## config.mk

```make
export PLATFORM = asap7
export DESIGN_NAME = mic_sequencer
export DESIGN_NICKNAME = d
export VERILOG_FILES = /design/src/rtl/mic_pkg.sv /design/src/rtl/mic_next_addr.sv /design/src/rtl/mic_sequencer.sv
export SDC_FILE = /design/constraint.sdc
export NUM_CORES = 1
export LEC_CHECK = 0
export ABC_AREA = 1
export ABC_CLOCK_PERIOD_IN_PS = 172
export BUFFER_PORTS_ARGS = -buffer_cell BUFx2_ASAP7_75t_R
export CORE_MARGIN = 2
export CORE_UTILIZATION = 44
export CORNER = TC
export DETAILED_ROUTE_END_ITERATION = 8
export HOLD_SLACK_MARGIN = 8.0
export PLACE_DENSITY = 0.86
export SKIP_CTS_REPAIR_TIMING = 1
export SLEW_MARGIN = 20
export SYNTH_ARGS = -nofsm -noshare
export SYNTH_HDL_FRONTEND = slang
export SYNTH_SLANG_ARGS = --single-unit
```

## constraint.sdc

```tcl
# times in ps, capacitances in fF
create_clock -name clk -period 172 [get_ports clk]
set_input_delay 0 -clock clk [delete_from_list [all_inputs] [get_ports clk]]
set_output_delay 0 -clock clk [all_outputs]
set_load 0.5 [all_outputs]
```

## src/rtl/mic_pkg.sv

```systemverilog
// Shared constants and state type for the MIC microsequencer.
// Optional breakpoint support is enabled with MIC_SEQ_BREAK_EN.
package mic_pkg;

    localparam int unsigned JAM_JMPC  = 32'd2;
    localparam int unsigned JAM_JAMN  = 32'd1;
    localparam int unsigned JAM_JAMZ  = 32'd0;
    localparam int unsigned MEM_FETCH = 32'd0;

    typedef enum logic [1:0] {
        RUN      = 2'd0,
        WAIT_MBR = 2'd1,
        HALT     = 2'd2
    } seq_state_t;

endpackage

```

## src/rtl/mic_next_addr.sv

```systemverilog
// Combinational next-MPC computation: JAMN/JAMZ OR into bit 8, JMPC ORs MBR into the low byte.
module mic_next_addr
    import mic_pkg::*;
(
    input  logic [8:0] next_addr,
    input  logic [2:0] jam,
    input  logic       n_q,
    input  logic       z_q,
    input  logic [7:0] mbr,
    output logic [8:0] nxt
);

    logic       hi_s;
    logic [7:0] lo_s;

    // Bit 8 and low byte are formed independently, so the result never carries.
    always_comb begin
        hi_s = next_addr[8] | (jam[JAM_JAMN] & n_q) | (jam[JAM_JAMZ] & z_q);
        if (jam[JAM_JMPC]) begin
            lo_s = next_addr[7:0] | mbr;
        end else begin
            lo_s = next_addr[7:0];
        end
        nxt = {hi_s, lo_s};
    end

endmodule

```

## src/rtl/mic_sequencer.sv

```systemverilog
// MIC microsequencer: owns MPC, latches ALU flags, and stalls JMPC until the opcode byte arrives.
// Define MIC_SEQ_BREAK_EN to add the breakpoint ports and the HALT state.
module mic_sequencer
    import mic_pkg::*;
#(
    parameter logic [8:0] RESET_ADDR = 9'h000
) (
    input  logic       clk,
    input  logic       reset,
`ifdef MIC_SEQ_BREAK_EN
    input  logic [8:0] brk_addr,
    input  logic       resume,
    output logic       brk_hit,
`endif
    input  logic [8:0] next_addr,
    input  logic [2:0] jam,
    input  logic [2:0] mem,
    input  logic       alu_n,
    input  logic       alu_z,
    input  logic [7:0] mbr,
    input  logic       mbr_valid,
    output logic [8:0] mpc,
    output logic       rom_read,
    output logic       stall,
    output logic       fetch_overrun
);

    seq_state_t state_r;
    seq_state_t state_nxt_s;
    logic [8:0] mpc_r;
    logic       n_r;
    logic       z_r;
    logic       fetch_pend_r;
    logic       pend_nxt_s;
    logic [8:0] nxt_s;
    logic       stall_raw_s;
    logic       stall_s;
    logic       load_s;
    logic       match_s;
    logic       unused_mem_s;

    assign unused_mem_s = ^mem[2:1];

    mic_next_addr u_next_addr (
        .next_addr (next_addr),
        .jam       (jam),
        .n_q       (n_r),
        .z_q       (z_r),
        .mbr       (mbr),
        .nxt       (nxt_s)
    );

    // Stall request per state; a JMPC only waits for a fetch that was already pending.
    always_comb begin
        stall_raw_s = 1'b0;
        case (state_r)
            RUN: begin
                if (jam[JAM_JMPC] && fetch_pend_r && !mbr_valid) begin
                    stall_raw_s = 1'b1;
                end else begin
                    stall_raw_s = 1'b0;
                end
            end
            WAIT_MBR: stall_raw_s = ~mbr_valid;
`ifdef MIC_SEQ_BREAK_EN
            HALT:     stall_raw_s = 1'b1;
`endif
            default:  stall_raw_s = 1'b0;
        endcase
    end

    assign stall_s = reset & stall_raw_s;
    assign load_s  = ~stall_s;

`ifdef MIC_SEQ_BREAK_EN
    logic brk_hit_r;
    logic brk_skip_r;

    assign match_s = load_s && (nxt_s == brk_addr) && !brk_skip_r;
    assign brk_hit = brk_hit_r;

    // Breakpoint hit pulse and one-shot suppression after resume.
    always_ff @(posedge clk) begin
        if (!reset) begin
            brk_hit_r  <= 1'b0;
            brk_skip_r <= 1'b0;
        end else begin
            brk_hit_r <= match_s;
            if ((state_r == HALT) && resume) begin
                brk_skip_r <= 1'b1;
            end else if (load_s) begin
                brk_skip_r <= 1'b0;
            end else begin
                brk_skip_r <= brk_skip_r;
            end
        end
    end
`else
    assign match_s = 1'b0;
`endif

    // State transitions.
    always_comb begin
        state_nxt_s = state_r;
        case (state_r)
            RUN: begin
                if (stall_s) begin
                    state_nxt_s = WAIT_MBR;
                end else if (match_s) begin
                    state_nxt_s = HALT;
                end else begin
                    state_nxt_s = RUN;
                end
            end
            WAIT_MBR: begin
                if (!mbr_valid) begin
                    state_nxt_s = WAIT_MBR;
                end else if (match_s) begin
                    state_nxt_s = HALT;
                end else begin
                    state_nxt_s = RUN;
                end
            end
`ifdef MIC_SEQ_BREAK_EN
            HALT: begin
                if (resume) begin
                    state_nxt_s = RUN;
                end else begin
                    state_nxt_s = HALT;
                end
            end
`endif
            default: state_nxt_s = RUN;
        endcase
    end

    // A new fetch outranks a completion on the same edge: the new one is now pending.
    always_comb begin
        if (mem[MEM_FETCH] && !stall_s) begin
            pend_nxt_s = 1'b1;
        end else if (mbr_valid) begin
            pend_nxt_s = 1'b0;
        end else begin
            pend_nxt_s = fetch_pend_r;
        end
    end

    // MPC, flags, fetch tracking and state registers.
    always_ff @(posedge clk) begin
        if (!reset) begin
            state_r      <= RUN;
            mpc_r        <= RESET_ADDR;
            n_r          <= 1'b0;
            z_r          <= 1'b0;
            fetch_pend_r <= 1'b0;
        end else begin
            state_r      <= state_nxt_s;
            fetch_pend_r <= pend_nxt_s;
            if (load_s) begin
                mpc_r <= nxt_s;
                n_r   <= alu_n;
                z_r   <= alu_z;
            end else begin
                mpc_r <= mpc_r;
                n_r   <= n_r;
                z_r   <= z_r;
            end
        end
    end

    assign mpc           = mpc_r;
    assign stall         = stall_s;
    assign rom_read      = ~stall_s;
    assign fetch_overrun = reset & mem[MEM_FETCH] & fetch_pend_r & ~mbr_valid & ~stall_s;

endmodule

```

==> flow_metrics.env, run 1 <==
export IMPL_timing_final_crit_share_pct=113
export IMPL_power_density_nw_per_um2=11900
export IMPL_die_x_um=9.33
export IMPL_ant_nets=0
export IMPL_intPower_uw=161
export IMPL_synth_xor_area_share_pct=0
export IMPL_insertedDiodeCount=0
export IMPL_violations="setup timing"
export IMPL_arrival_ps=195
export IMPL_core_um2=26.9
export IMPL_vias_per_cell=5.27
export IMPL_fin_ws_ps=-22.6
export IMPL_finalNetCount=211
export IMPL_synth_avg_cell_area_um2=0.129
export IMPL_switching_share_pct=32.7
export IMPL_critPathMaxFanout=3
export IMPL_r2r_cells=7
export IMPL_combinationalPowerShare_pct=36.3
export IMPL_clockBufferDepth=2
export IMPL_clk_latency_ps=43
export IMPL_status="finished, violations left"
export IMPL_area_growth_syn_to_layout_pct=60.5
export IMPL_regArea_um2=3.79
export IMPL_ys_seq_elements=13
export IMPL_critical_path_class="flop to output pin"
export IMPL_hold_class="input pin to flop"
export IMPL_crit_path_end="stall"
export IMPL_critPathRequiredTime_ps=172
export IMPL_r2r_start="fetch_pend_r"
export IMPL_finalSetupViolCount=9
export IMPL_globalRouteTotalUtil_pct=3.94
export IMPL_cts_made_buffers=3
export IMPL_fin_crit_ps=195
export IMPL_gp_congestion=0.496
export IMPL_critPathCaptureType="output pin"
export IMPL_switchingPower_uw=78.1
export IMPL_wire_per_inst_um=1.55
export IMPL_wl_um=342
export IMPL_worst_pin_slew_ps=50.7
export IMPL_hold_violations=0
export IMPL_dr_pass1_iters=3
export IMPL_ctsRootBufferMaster="BUFx2"
export IMPL_synth_seq_area_share_pct=30.3
export IMPL_htree_levels=1
export IMPL_num_fill_cells=137
export IMPL_critPathLaunchType="flop"
export IMPL_cts_sinks=13
export IMPL_grt_pass1_vias=952
export IMPL_synth_area_um2=12.5
export IMPL_leakage_nw=16.5
export IMPL_cp_startpoint="fetch_pend_r"
export IMPL_vias=1159
export IMPL_rsz0062_at_grt="yes"
export IMPL_synth_simple_area_share_pct=22.4
export IMPL_portBuffers=37
export IMPL_grt_first_pass_wirelength_um=446
export IMPL_slew_viol_final=0
export IMPL_ys_types=16
export IMPL_drive_gt1_share_pct=59.3
export IMPL_multiInputGateArea_um2=6.84
export IMPL_first_iter_violations=17
export IMPL_route_detailed_drc=0
export IMPL_preCtsSetupSlack_ps=5.48
export IMPL_grt_ovfl_total=0
export IMPL_syn_inst=97
export IMPL_clock_power_share_pct=22.9
export IMPL_r2r_end="mpc[8]"
export IMPL_die_area_um2=87.1
export IMPL_max_clock_freq_mhz=5140
export IMPL_cts_tree="done"
export IMPL_cap_violations=0
export IMPL_worst_clock_skew_ps=3.09
export IMPL_yosysWarnings=1
export IMPL_clk_pin_slew_ps=26
export IMPL_ir_worst_vdd_mv=6.06
export IMPL_r2r_slack_ps=-13
export IMPL_synth_compound_area_share_pct=30.8
export IMPL_synthesis_nets=125
export IMPL_synth_comb_area_leader="compound AO/OA/AOI/OAI gates"
export IMPL_synth_adder_area_share_pct=0
export IMPL_ios=40
export IMPL_rows=19
export IMPL_relSlewSlack_pct=84.1
export IMPL_total_power_uw=239
export IMPL_power_frac_seq_pct=40.8
export IMPL_post_dp_hpwl_um=233
export IMPL_start_util_pct=46.6
export IMPL_grt_max_degree=12
export IMPL_die_h_um=9.33
[area by class of cell]
type	instances	area share (%)
well taps	38	5.52
repair buffers	87	33.9
multi-input cells	54	34.1
flip-flops and latches	13	18.9
clock buffers	4	1.45
inverters	24	6.17
[power groups by stage]
stage	registers (mW)	clock network (mW)	logic, mW
global placement	0.101	0	0.0671
CTS	0.0975	0.0535	0.0682
floorplan	0.101	0	0.0437
detailed placement	0.101	0	0.0680
global route	0.0978	0.0573	0.0908
finish	0.0975	0.0547	0.0869
[worst max-delay path: stages, from the launching register on]
cell and delay, ps:
DFFHQNx1 62, INVx1 19, AOI21x1 21, BUFx6f 23
NOR2x2 10, BUFx3 18
[registers in the layout (all words and copies together), names as in the netlist]
register / cells
mpc: 9
fetch_pend_r: 1
state_r: 1
n_r: 1
z_r: 1
[metal layers]
metal	up-vias	track usage [%]	wire length [um]
M1	472	-	-
M2	603	7.33	108
M3	63	7.39	178
M4	21	1.99	34
M5	0	2.72	20
M6	0	0	0
M7	-	0	0
[metrics by stage]
stage / cells / hold WS (ps) / setup TNS, ps / util, % / cell area (um^2)
finish: 220 / 6.26 / -70.4 / 74.7 / 20.1
global route: 220 / 5.78 / -154 / 74.7 / 20.1
CTS: 183 / -26.7 / -62.8 / 63.4 / 17.0
detailed placement: 179 / 22.7 / 0 / 62.3 / 16.7
global placement: 179 / 22.3 / 0 / 62.3 / 16.7
floorplan: 97 / 0.870 / 0 / - / 12.5
[how the worst min path moves through the flow]
stage                     endpoint  start  depth (start not counted)  slack, ps
after floorplan             mpc[8]  reset                          2        0.9
after global placement         z_r  alu_z                          3         22
after detailed placement       z_r  alu_z                          3         23
after CTS                      z_r  alu_z                          3        -27
after global routing           n_r  alu_n                          5          6
final                          n_r  alu_n                          5          6
[logic make-up (layout without fill, tap and decap cells)]
logic type	Yosys count	in the layout
compound gates	33	33
buf+inv	30	115
simple gates	21	21
flops	13	13
[placed cells by master (no fill, tap or decap), types with 3 or more instances in the layout]
cell type   n
AOI21x1    20
NAND3x1     9
BUFx3      17
DFFHQNx1   13
BUFx6f      3
NOR2x1      4
NAND2x2     3
INVx2       9
OAI21x1    13
INVx1      13
BUFx2      71
[cell usage after synthesis]
cell type / n / area, um^2
BUFx3: 1 / 0.0875
AOI21x1: 20 / 2.33
NOR2x1: 4 / 0.350
BUFx2: 1 / 0.0729
INVx1: 13 / 0.569
BUFx12f: 1 / 0.262
OAI21x1: 13 / 1.52
NAND2x2: 2 / 0.292
BUFx6f: 2 / 0.292
NAND3x1: 10 / 1.60
NAND2x1: 3 / 0.262
BUFx4f: 1 / 0.117
INVx2: 9 / 0.525
DFFHQNx1: 13 / 3.79
NOR2x2: 2 / 0.292
INVx3: 2 / 0.146
(Power assumes the default switching activity.)
==> inputs of run 2 (changes only) <==
--- a/config.mk
+++ b/config.mk
@@ -6,14 +6,14 @@
 export NUM_CORES = 1
 export LEC_CHECK = 0
 export ABC_AREA = 1
-export ABC_CLOCK_PERIOD_IN_PS = 172
+export ABC_CLOCK_PERIOD_IN_PS = 220
 export BUFFER_PORTS_ARGS = -buffer_cell BUFx2_ASAP7_75t_R
 export CORE_MARGIN = 2
-export CORE_UTILIZATION = 44
+export CORE_UTILIZATION = 49
 export CORNER = TC
 export DETAILED_ROUTE_END_ITERATION = 8
 export HOLD_SLACK_MARGIN = 8.0
-export PLACE_DENSITY = 0.86
+export PLACE_DENSITY_LB_ADDON = 0.15
 export SKIP_CTS_REPAIR_TIMING = 1
 export SLEW_MARGIN = 20
 export SYNTH_ARGS = -nofsm -noshare
==> constraint.sdc (replaced) <==
# times in ps, capacitances in fF
create_clock -name clk -period 220 [get_ports clk]
set_input_delay 11 -clock clk [delete_from_list [all_inputs] [get_ports clk]]
set_output_delay 11 -clock clk [all_outputs]
set_load 0.5 [all_outputs]
==> run 2 against run 1 <==
  * Largest power group unchanged
  * Non-clock buffer count shrank 17
  * Sequential power shrank 22%
  * Count of clock-buffer cells in the layout is the same
  * Die area shrank 5.9%
  * Combinational power shrank 32%
  * Flip-flop and latch count is the same
  * The flow now finishes without violations
==> flow_metrics.env, run 2 (synthesis results as in run 1) <==
export IMPL_use_m3_pct=8.64
export IMPL_holdWs_ps=8.17
export IMPL_area_growth_syn_to_layout_pct=47.3
export IMPL_final_cell_mix="BUFx2, AOI21x1, OAI21x1, INVx1, DFFHQNx1"
export IMPL_critPathRequiredTime_ps=209
export IMPL_wl_um=296
export IMPL_gp_congestion=0.487
export IMPL_route_detailed_drc=0
export IMPL_r2r_start="fetch_pend_r"
export IMPL_largest_register_ffs=9
export IMPL_grt_max_degree=13
export IMPL_relSlewSlack_pct=81.9
export IMPL_leakage_nw=14.3
export IMPL_wire_per_inst_um=1.47
export IMPL_timing_final_crit_share_pct=96.6
export IMPL_hold_class="input pin to flop"
export IMPL_hp_start="mbr_valid"
export IMPL_clk_pin_slew_ps=28
export IMPL_critPathMaxFanout=3
export IMPL_die_x_um=9.05
export IMPL_finalNetCount=194
export IMPL_hold_violations=0
export IMPL_insertedDiodeCount=0
export IMPL_die_area_um2=81.9
export IMPL_crit_family="flip-flops"
export IMPL_max_clock_freq_mhz=4710
export IMPL_grt_ovfl_total=0
export IMPL_layout_commonest_cell="BUFx2"
export IMPL_globalRouteTotalUtil_pct=4.13
export IMPL_first_iter_violations=3
export IMPL_total_power_uw=193
export IMPL_crit_top_cell="NAND2x2"
export IMPL_ios=40
export IMPL_top_usage_layer="M3"
export IMPL_ir_worst_vdd_mv=6.32
export IMPL_portBuffers=37
export IMPL_cts_sinks=13
export IMPL_rsz0062_at_grt="no"
export IMPL_critPathCaptureType="output pin"
export IMPL_clockBufferDepth=2
export IMPL_arrival_ps=201
export IMPL_hold_path_depth=4
export IMPL_cts_made_buffers=3
export IMPL_vias_per_cell=5.33
export IMPL_worst_pin_slew_ps=57.9
export IMPL_r2r_end="mpc[6]"
export IMPL_num_fill_cells=147
export IMPL_r2r_cells=6
export IMPL_min_to="fetch_pend_r"
export IMPL_grtUsagem4_pct=2.50
export IMPL_cts_tree="done"
export IMPL_core_um2=24.1
export IMPL_tns_ps=0
export IMPL_cp_cell_sequence="OAI21x1, NAND2x2, NAND2x2, NOR2x1, BUFx2"
export IMPL_post_dp_hpwl_um=230
export IMPL_crit_path_top_delay_cell="DFFHQNx1"
export IMPL_die_h_um=9.05
export IMPL_r2r_slack_ps=32
export IMPL_fin_crit_ps=212
export IMPL_fin_ws_ps=7.51
export IMPL_vias=1071
export IMPL_htree_levels=1
export IMPL_rows=18
export IMPL_critPathLaunchType="flop"
export IMPL_grt_pass1_vias=962
export IMPL_critical_path_class="flop to output pin"
export IMPL_drive_gt1_share_pct=53.9
export IMPL_finalSetupViolCount=0
export IMPL_dr_pass1_iters=2
export IMPL_finish_utilization_pct=76.3
export IMPL_slew_viol_final=0
export IMPL_path_buf_inv=1
export IMPL_grt_first_pass_wirelength_um=423
export IMPL_ant_nets=0
export IMPL_start_util_pct=51.8
export IMPL_grtUsagem2_pct=6.70
export IMPL_cpPeakStageDelay_ps=61
export IMPL_clk_latency_ps=43
export IMPL_worst_clock_skew_ps=3.90
export IMPL_ctsRootBufferMaster="BUFx2"
export IMPL_status="completed"
export IMPL_preCtsSetupSlack_ps=47.1
export IMPL_power_density_nw_per_um2=10500
export IMPL_cap_violations=0
==> run 2: changes by cell type in the layout (fill, tap and decap cells not counted), sizes merged <==
cell  before  now
BUF       91   74
==> run 2: per-stage QoR <==
stage	cell area, um^2	cells
3_5_place_dp	16.0	170
6_report	18.4	201
2_1_floorplan	12.5	97
5_1_grt	18.4	201
3_3_place_gp	16.0	170
4_1_cts	16.4	174
==> run 2: how the worst max path moves through the flow <==
stage	start	endpoint	slack, ps	cells after the start
global route	fetch_pend_r	fetch_overrun	0.9	5
detailed placement	fetch_pend_r	mpc[8]	47	6
CTS	fetch_pend_r	stall	4	5
floorplan	fetch_pend_r	mpc[0]	48	5
finish	fetch_pend_r	fetch_overrun	8	5
global placement	fetch_pend_r	mpc[8]	50	6
==> run 2: layer usage <==
metal	vias to the layer above	routed length, um
M7	-	0
M1	439	-
M6	0	0
M3	57	149
M5	2	29
M2	545	86
M4	28	31
==> run 2: power by group <==
| group | leakage [nW] | total, mW | switching, mW | internal [mW] |
|---|---|---|---|---|
| combinational | 10.8 | 0.0587 | 0.0314 | 0.0272 |
| clock | 0.512 | 0.0583 | 0.0253 | 0.0330 |
| sequential | 2.96 | 0.0761 | 0.00230 | 0.0738 |
==> run 2: final cells by class <==
type / count / area, um^2 / share of cell area (%)
flip-flops and latches: 13 / 3.79 / 20.6
well taps: 36 / 1.05 / 5.70
clock buffers: 4 / 0.423 / 2.29
inverters: 24 / 1.24 / 6.72
repair buffers: 70 / 5.28 / 28.6
multi-input cells: 54 / 6.65 / 36.1
==> run 2: worst reg2reg max path, stage by stage (launching register included) <==
cell	delay [ps]
DFFHQNx1	62
INVx1	18
AOI21x1	17
BUFx6f	20
BUFx3	27
OAI21x1	17
AOI21x1	12
